File: config.mk
export PLATFORM = ihp-sg13g2
export DESIGN_NAME = press_classifier
export DESIGN_NICKNAME = d
export VERILOG_FILES = /design/src/rtl/press_pkg.sv /design/src/rtl/press_tick_counter.sv /design/src/rtl/press_classifier.sv
export SDC_FILE = /design/constraint.sdc
export NUM_CORES = 1
export LEC_CHECK = 0
export ABC_CLOCK_PERIOD_IN_PS = 1500
export BUFFER_PORTS_ARGS = -buffer_cell sg13g2_buf_2
export CORE_AREA = 20 20 83 86
export DETAILED_ROUTE_END_ITERATION = 16
export DIE_AREA = 0 0 103 106
export SETUP_SLACK_MARGIN = 0.3
export SYNTH_ARGS = -nofsm -noshare
export SYNTH_HDL_FRONTEND = slang
export SYNTH_SLANG_ARGS = --single-unit
export TNS_END_PERCENT = 50
File: constraint.sdc
create_clock -name clk -period 1.5 [get_ports clk]
set_input_delay 0.15 -clock clk [delete_from_list [all_inputs] [get_ports clk]]
set_output_delay 0.15 -clock clk [all_outputs]
set_load 0.02 [all_outputs]
File: src/rtl/press_pkg.sv
// Shared types and default thresholds for the press classifier.
// States GAP and SECOND are only used when PRESS_DOUBLE_EN is defined.
package press_pkg;

    typedef enum logic [2:0] {
        IDLE,
        PRESSED,
        LONG_HELD,
        GAP,
        SECOND
    } press_state_e;

    localparam int LONG_TICKS_DEF   = 500;
    localparam int DOUBLE_TICKS_DEF = 250;
    localparam int CNT_W_DEF        = 10;

endpackage

File: src/rtl/press_tick_counter.sv
// Tick counter: clears on state entry, counts timebase ticks, flags the tick reaching limit.
// Latency: hit is combinational from the current count and tick; count updates on the next edge.
// Backpressure: none; the counter saturates instead of wrapping.
module press_tick_counter #(
    parameter int CNT_W = 10
) (
    input  logic             clk,
    input  logic             reset,
    input  logic             clear,
    input  logic             tick,
    input  logic [CNT_W-1:0] limit,
    output logic             hit
);

    logic [CNT_W-1:0] cnt;
    logic [CNT_W-1:0] cnt_inc;

    assign cnt_inc = cnt + 1'b1;
    assign hit     = tick & (cnt_inc == limit);

    // Saturation keeps long holds from wrapping back onto a threshold.
    always_ff @(posedge clk or negedge reset) begin
        if (!reset) begin
            cnt <= '0;
        end else if (clear) begin
            cnt <= '0;
        end else if (tick && (cnt != '1)) begin
            cnt <= cnt_inc;
        end
    end

endmodule

File: src/rtl/press_classifier.sv
// Classifies a debounced button level into short/long/double press pulses; double detection under PRESS_DOUBLE_EN.
// Latency: event pulses are registered, high for the one cycle after the edge that sampled the condition.
// Backpressure: none; events are fire-and-forget pulses, hold and busy are levels.
module press_classifier
    import press_pkg::*;
#(
    parameter int LONG_TICKS   = LONG_TICKS_DEF,
    parameter int DOUBLE_TICKS = DOUBLE_TICKS_DEF,
    parameter int CNT_W        = CNT_W_DEF
) (
    input  logic clk,
    input  logic reset,
    input  logic btn_level,
    input  logic tick,
    output logic short_press,
    output logic long_press,
    output logic double_press,
    output logic hold,
    output logic busy
);

    localparam logic [CNT_W-1:0] LONG_LIM   = CNT_W'(LONG_TICKS);
    localparam logic [CNT_W-1:0] DOUBLE_LIM = CNT_W'(DOUBLE_TICKS);

    press_state_e     state;
    press_state_e     state_nx;
    logic             btn_q;
    logic             rise;
    logic             fall;
    logic             hit;
    logic             clear;
    logic [CNT_W-1:0] limit;
    logic             short_nx;
    logic             long_nx;
`ifdef PRESS_DOUBLE_EN
    logic             double_nx;
`endif

    assign rise  = btn_level & ~btn_q;
    assign fall  = ~btn_level & btn_q;
    assign clear = (state_nx != state);
    assign limit = (state == PRESSED) ? LONG_LIM : DOUBLE_LIM;
    assign hold  = (state == LONG_HELD);
    assign busy  = (state != IDLE);

    press_tick_counter #(
        .CNT_W (CNT_W)
    ) u_cnt (
        .clk   (clk),
        .reset (reset),
        .clear (clear),
        .tick  (tick),
        .limit (limit),
        .hit   (hit)
    );

    always_comb begin
        state_nx = state;
        short_nx = 1'b0;
        long_nx  = 1'b0;
`ifdef PRESS_DOUBLE_EN
        double_nx = 1'b0;
`endif
        case (state)
            IDLE: begin
                if (rise) state_nx = PRESSED;
            end
            PRESSED: begin
                // A release on the threshold tick still counts as a short press.
                if (fall) begin
`ifdef PRESS_DOUBLE_EN
                    state_nx = GAP;
`else
                    state_nx = IDLE;
                    short_nx = 1'b1;
`endif
                end else if (hit) begin
                    state_nx = LONG_HELD;
                    long_nx  = 1'b1;
                end
            end
            LONG_HELD: begin
                if (fall) state_nx = IDLE;
            end
`ifdef PRESS_DOUBLE_EN
            GAP: begin
                if (rise) begin
                    state_nx = SECOND;
                end else if (hit) begin
                    state_nx = IDLE;
                    short_nx = 1'b1;
                end
            end
            SECOND: begin
                if (fall) begin
                    state_nx  = IDLE;
                    double_nx = 1'b1;
                end
            end
`endif
            default: state_nx = IDLE;
        endcase
    end

    always_ff @(posedge clk or negedge reset) begin
        if (!reset) begin
            state       <= IDLE;
            btn_q       <= 1'b0;
            short_press <= 1'b0;
            long_press  <= 1'b0;
        end else begin
            state       <= state_nx;
            btn_q       <= btn_level;
            short_press <= short_nx;
            long_press  <= long_nx;
        end
    end

`ifdef PRESS_DOUBLE_EN
    always_ff @(posedge clk or negedge reset) begin
        if (!reset) begin
            double_press <= 1'b0;
        end else begin
            double_press <= double_nx;
        end
    end
`else
    assign double_press = 1'b0;
`endif

endmodule
==> results of run 1 <==
[worst register-to-register path, stage delays in order (launching register included)]
cell,delay (ns)
dfrbpq_1,0.24
and3_1,0.21
nand2b_1,0.19
or3_1,0.18
a221oi_1,0.15
[flip-flops by register name, indices dropped and copies added, names as in the netlist]
name / cells
btn_q: 1
long_press: 1
short_press: 1
state: 2
u_cnt.cnt: 10
[power groups by stage]
stage	Sequential (mW)	Clock [mW]	Combinational [mW]
2_1_floorplan	0.624	0	0.0800
3_3_place_gp	0.631	0	0.110
3_5_place_dp	0.632	0	0.112
4_1_cts	0.624	0.165	0.112
5_1_grt	0.628	0.187	0.136
6_report	0.626	0.158	0.120
[timing repair]
action / CTS / global route
setup buffers: 4 / 5
endpoints found under the setup margin: 8 / 4
pin swaps: 1 / 1
resized for setup: 0 / 1
endpoints found under the hold margin: 0 / 0
[cell families after synthesis]
| group | after synthesis | synth area share (%) |
|---|---|---|
| buffers and inverters | 6 | 2.570 |
| AND/OR/NAND/NOR | 53 | 35.37 |
| AO/OA/AOI/OAI | 17 | 12.00 |
| flip-flops | 15 | 49.57 |
| other | 1 | 0.4896 |
[routing by layer]
layer   up-vias  global-route usage, %
Metal1      388                      -
Metal2      363                  9.793
Metal3        4                  5.596
Metal4        0                      0
Metal5        -                      0
[cell type report]
class | count | area, um2 | share of cell area, %
Timing Repair Buffer | 19 | 154.2 | 9.259
Sequential cell | 15 | 734.8 | 44.12
Clock inverter | 1 | 5.443 | 0.3268
Clock buffer | 5 | 45.36 | 2.723
Multi-Input combinational cell | 70 | 702.2 | 42.16
Tie cell | 1 | 7.258 | 0.4357
Inverter | 3 | 16.33 | 0.9804
[worst paths after layout]
path / startpoint / slack, ns / endpoint / cells past startpoint
max reg2reg: u_cnt.cnt[1] / 0.39 / u_cnt.cnt[4] / 4
min reg2reg: state[1] / 0.32 / state[0] / 1
max in group asynchronous: reset / 0.98 / long_press / 2
min: btn_level / 0.08 / btn_q / 1
min in group asynchronous: reset / 0.22 / state[0] / 1
max: u_cnt.cnt[1] / 0.39 / u_cnt.cnt[4] / 4
[layout by cell type, fill, tap and decap left out, types with 2 or more instances in the layout]
cell / synthesis / final
nor2b_1: 2 / 2
nand3_1: 2 / 2
or3_1: 3 / 3
dfrbpq_1: 15 / 15
nand2_1: 6 / 6
nor2_1: 7 / 7
a21oi_1: 8 / 8
buf_2: 0 / 14
a21o_1: 2 / 2
nor4_1: 9 / 9
nor3_1: 5 / 5
inv_1: 3 / 4
o21ai_1: 4 / 4
nand4_1: 2 / 2
nand3b_1: 2 / 2
buf_1: 3 / 10
a221oi_1: 2 / 2
nand2b_1: 6 / 6
or2_1: 3 / 3
[through the flow]
stage / setup WS [ns] / hold WS [ns] / util, % / cell area, um2 / total power, mW
finish: 0.3893 / 0.08322 / 44.13 / 1666 / 0.9047
detailed placement: 0.2946 / 0.2755 / 40.96 / 1546 / 0.7432
CTS: 0.3661 / 0.07102 / 43.13 / 1628 / 0.9009
global placement: 0.2996 / 0.2718 / 40.96 / 1546 / 0.7403
global route: 0.2859 / 0.06039 / 44.13 / 1666 / 0.9505
floorplan: 0.4521 / 0.1822 / - / 1482 / 0.7037
==> impl_results.md, run 1 <==
* Cell Count Post-Placement at 99
* Top cells by area, synth: dfrbpq_1, nor4_1, a21oi_1
* Routed Metal3 length at 1200 um
* Post-route ant nets at 0
* GRT Util Overall at 3.689%
* Mapped Area at 1482 um2
* Clk buf depth at 2
* Number of nets in the layout at 119
* GRT Residual Overflow at 0
* Yosys top cell area share at 49.57%
* DRT Wirelength at 2636 um
* Switch Pwr at 0.1935 mW
* Final Hold Vio Count at 0
* Fmax at 900.4 MHz
* Metal2 Wirelength at 1401 um
* RSZ-0062 raised after global routing: no
* Outcome: completed
* Largest net degree at the start of global routing at 9
* Sw Ratio at 21.39%
* Final TNS setup at 0 ns
* Int Pwr at 0.7111 mW
* Static Leak at 133.6 nW
* Yosys warnings at 1
* Iteration count of the initial detailed-routing pass at 4
* Critical Path RT at 1.53 ns
* # Taps at 0
* Vias in the first global route at 729
* IO Pins at 9
* Most used DFF post-synth: dfrbpq_1
* Combinational share of power at 13.3%
* Final Critical Period at 1.111 ns
* Routed wl Metal4 at 33 um
* Final setup skew at 0.003906 ns
* First-pass GRT wire length at 4356 um
* PD cells at 543.2 nW/um2
* Worst-path clk slew at 0.05 ns
* Root cell of the clock tree: buf_2
* CP top delay family: simple AND/OR/NAND/NOR gates
* Reg power frac at 69.2%
* Max-fanout violation count at 0
* Worst skew pair latency at 0.18 ns
* Hold_buf cts at 0
* Final period util at 74.04%
* Syn Inst Count at 92
* Worst-margin pin slew at 0.2610 ns
* Worst slew margin at 89.59%
* DRC violations left at 0
* Core Box Area at 3774 um2
* Crit path buf inv count at 0
* Filler cells at 248
* #FFs+latches synth at 15
* Crit path cell chain: and3_1 > nand2b_1 > or3_1 > a221oi_1
* # diodes at 0
* Initial Util at 39.28%
* Slowest cell on crit path: dfrbpq_1
* Vias at 755
* Startpoint Class: flip-flop
* Avg WL per Cell at 23.12 um
* Synth cell count leaders: dfrbpq_1, nor4_1, a21oi_1
* Top-count cell post-synth: dfrbpq_1
* H-tree depth at 2
* Slew Limit Fails at 0
* Initial DRC count at 48
* Peak VDD IR at 4393 uV
* Top sig layer: Metal4
* Seq/Total Area, Yosys at 49.57%
* GPL Wtd Cong at 0.4563
* Setup CP Type: flip-flop to flip-flop
* Initial antenna violation count at 0
* Crit path capture type: flip-flop
* Yosys cell types at 26
* Sink Count at 15
* Synth area leader: dfrbpq_1
* Hold Path Class: input port to flip-flop
* Max_cap viols at 0
* Vert. Die Dim at 106 um
* Dpl hpwl at 1873 um
* IO buf count at 7
* Syn avg cell area at 16.11 um2
* Endpoints failing setup at 0
* Max stage delay on crit path at 0.24 ns
* Power share of the clock group at 17.5%
* CTS tree: done
* Share of layout cells above drive strength 1 at 14.91%
* Final cell count without fillers at 114
* WP data arrival at 1.14 ns
* Worst-path maximum fanout at 6
* Area grow syn2layout at 12.36%
* Row cnt at 16
* Syn Nets at 96
* Die Span X at 103 um
* Die area at 10920 um2
* Via/cell ratio at 6.623
* Total CTS buffers at 5
Power figures use the tool's default switching activity.
==> run 2: changes to the inputs <==
--- a/config.mk
+++ b/config.mk
@@ -5,7 +5,7 @@
 export SDC_FILE = /design/constraint.sdc
 export NUM_CORES = 1
 export LEC_CHECK = 0
-export ABC_CLOCK_PERIOD_IN_PS = 1500
+export ABC_CLOCK_PERIOD_IN_PS = 1200
 export BUFFER_PORTS_ARGS = -buffer_cell sg13g2_buf_2
 export CORE_AREA = 20 20 83 86
 export DETAILED_ROUTE_END_ITERATION = 16
==> constraint.sdc (replaced) <==
create_clock -name clk -period 1.2 [get_ports clk]
set_input_delay 0.12 -clock clk [delete_from_list [all_inputs] [get_ports clk]]
set_output_delay 0.12 -clock clk [all_outputs]
set_load 0.02 [all_outputs]
==> impl_results.md, run 2 (synthesis results as in run 1) <==
* Outcome: completed
* Clk buf depth at 2 (unchanged)
* Area after DPL at 1571 um2 (+1.6%)
* Worst-path maximum fanout at 6 (unchanged)
* WP data arrival at 1.10 ns (-0.04 ns)
* # Taps at 0 (unchanged)
* Worst-path clk slew at 0.05 ns (about the same)
* Die Span X at 103 um (unchanged)
* Slew Limit Fails at 0 (unchanged)
* Row cnt at 16 (unchanged)
* GPL Wtd Cong at 0.4662 (+2.2%)
* Routed wl Metal4 at 128 um (+290%)
* CTS tree: done
* Avg WL per Cell at 25.65 um (+11%)
* Hold_buf cts at 0 (unchanged)
* Slowest cell on crit path: dfrbpq_1
* Worst-margin pin slew at 0.2372 ns (-0.02374 ns)
* Fmax at 981.2 MHz (+9.0%)
* First-pass GRT wire length at 4903 um (+13%)
* Root cell of the clock tree: buf_2
* Max reg flops at 10 (unchanged)
* GRT Residual Overflow at 0 (unchanged)
* Place WS at 0.1618 ns (-0.1328 ns)
* CP top delay family: simple AND/OR/NAND/NOR gates
* Max-fanout violation count at 0 (unchanged)
* Number of nets in the layout at 125 (+5.0%)
* Dpl hpwl at 1928 um (+2.9%)
* Hold Path Class: input port to flip-flop
* Routed Metal3 length at 1279 um (+6.6%)
* Largest net degree at the start of global routing at 9 (unchanged)
* Initial DRC count at 82 (+71%)
* H-tree depth at 2 (unchanged)
* IO Pins at 9 (unchanged)
* PD cells at 644.6 nW/um2 (+19%)
* Fin area at 1853 um2 (+11%)
* Peak VDD IR at 4247 uV (-3.3%)
* Final cell count without fillers at 122 (+7.0%)
* Vias at 807 (+6.9%)
* Die area at 10920 um2 (unchanged)
* Via/cell ratio at 6.615 (-0.12%)
* Endpoints failing setup at 0 (unchanged)
* Metal2 Wirelength at 1721 um (+23%)
* Most frequent cells in the layout: buf_2, buf_1, dfrbpq_2
* Share of layout cells above drive strength 1 at 32.79% (+18 points)
* Top reg by flops: u_cnt.cnt
* Initial antenna violation count at 0 (unchanged)
* Total CTS buffers at 5 (unchanged)
* Initial Util at 39.28% (unchanged)
* Setup CP Type: flip-flop to flip-flop
* Max_cap viols at 0 (unchanged)
* Post-route ant nets at 0 (unchanged)
* Cell Count Post-Placement at 101 (+2.0%)
* Final TNS setup at 0 ns (unchanged)
* Crit path capture type: flip-flop
* DRC violations left at 0 (unchanged)
* Core Box Area at 3774 um2 (unchanged)
* DRT Wirelength at 3129 um (+19%)
* IO buf count at 7 (unchanged)
* RSZ-0062 raised after global routing: yes
* Most common cell after layout, fill and taps aside: buf_2
* Vert. Die Dim at 106 um (unchanged)
* Top flop regs: u_cnt.cnt (10), state (2)
* Iteration count of the initial detailed-routing pass at 4 (unchanged)
* Startpoint Class: flip-flop
* Crit path buf inv count at 1 (+1)
* GRT Util Overall at 4.200% (+0.51 points)
* Sink Count at 15 (unchanged)
* Vias in the first global route at 773 (+6.0%)
* Area grow syn2layout at 24.97%
* Final Hold Vio Count at 0 (unchanged)
* Final Critical Period at 1.019 ns (-0.09155 ns)
* Filler cells at 230 (-7.3%)
* Final period util at 84.93% (+11 points)
* # diodes at 0 (unchanged)
* Max stage delay on crit path at 0.25 ns (about the same)
* Multi-input logic area at 774.7 um2 (+10%)
* Worst setup margin at 0.1809 ns (-0.2084 ns)
* Worst slew margin at 90.54% (+0.95 points)
* Critical Path RT at 1.28 ns (-0.25 ns)
* Final setup skew at 0.007166 ns (+0.003260 ns)
* Register area at 749.3 um2 (+2.0%)
* Worst skew pair latency at 0.19 ns (about the same)
* Hold Slack at 0.05500 ns (-0.02822 ns)
* Crit path cell chain: nand2_2 > nand2b_1 > buf_1 > nor4_1 > nor4_2
* Static Leak at 127.8 nW (-4.4%)
-- run 2: cell types whose count changed in the layout (fill, tap and decap cells not counted), sizes merged --
cell  delta
buf      +8
-- run 2: layout make-up --
| type | count | share of cell area, % |
|---|---|---|
| Inverter | 3 | 0.8815 |
| Sequential cell | 15 | 40.45 |
| Clock buffer | 7 | 3.232 |
| Timing Repair Buffer | 25 | 12.93 |
| Clock inverter | 1 | 0.2938 |
| Tie cell | 1 | 0.3918 |
| Multi-Input combinational cell | 70 | 41.82 |
-- run 2: repair_timing --
item	CTS	global route
pin swaps	2	5
setup buffers	10	3
resized for setup	16	5
endpoints found under the hold margin	0	0
endpoints found under the setup margin	13	13
gates cloned	0	0
-- run 2: power breakdown --
part           switching (mW)  internal (mW)
clock                   0.123          0.103
sequential             0.0437          0.750
combinational          0.0975         0.0758
total                   0.265          0.929
-- run 2: final timing paths --
kind	depth (start not counted)	slack, ns	startpoint	end
setup / recovery	5	0.18	u_cnt.cnt[2]	u_cnt.cnt[6]
hold / removal	1	0.05	btn_level	btn_q
setup reg to reg	5	0.18	u_cnt.cnt[2]	u_cnt.cnt[6]
hold reg to reg	1	0.28	state[1]	state[0]
max in group asynchronous	2	0.71	reset	long_press
min in group asynchronous	1	0.18	reset	u_cnt.cnt[3]
-- run 2: worst register-to-register path: stages (launching register included) --
cell,delay [ns]
dfrbpq_1,0.25
nand2_2,0.12
nand2b_1,0.14
buf_1,0.14
nor4_1,0.19
nor4_2,0.07
-- run 2: metal layers --
metal	track usage, %	vias up	share of wire, %
Metal4	0.04598	0	4.1
Metal5	0	-	0
Metal1	-	405	-
Metal2	11.95	369	55
Metal3	5.760	33	41
-- run 2: per-stage QoR --
stage | power [mW] | utilization (%)
floorplan | 0.8850 | -
global placement | 0.9315 | 41.63
global route | 1.247 | 49.09
detailed placement | 0.9371 | 41.63
finish | 1.194 | 49.09
CTS | 1.187 | 47.40
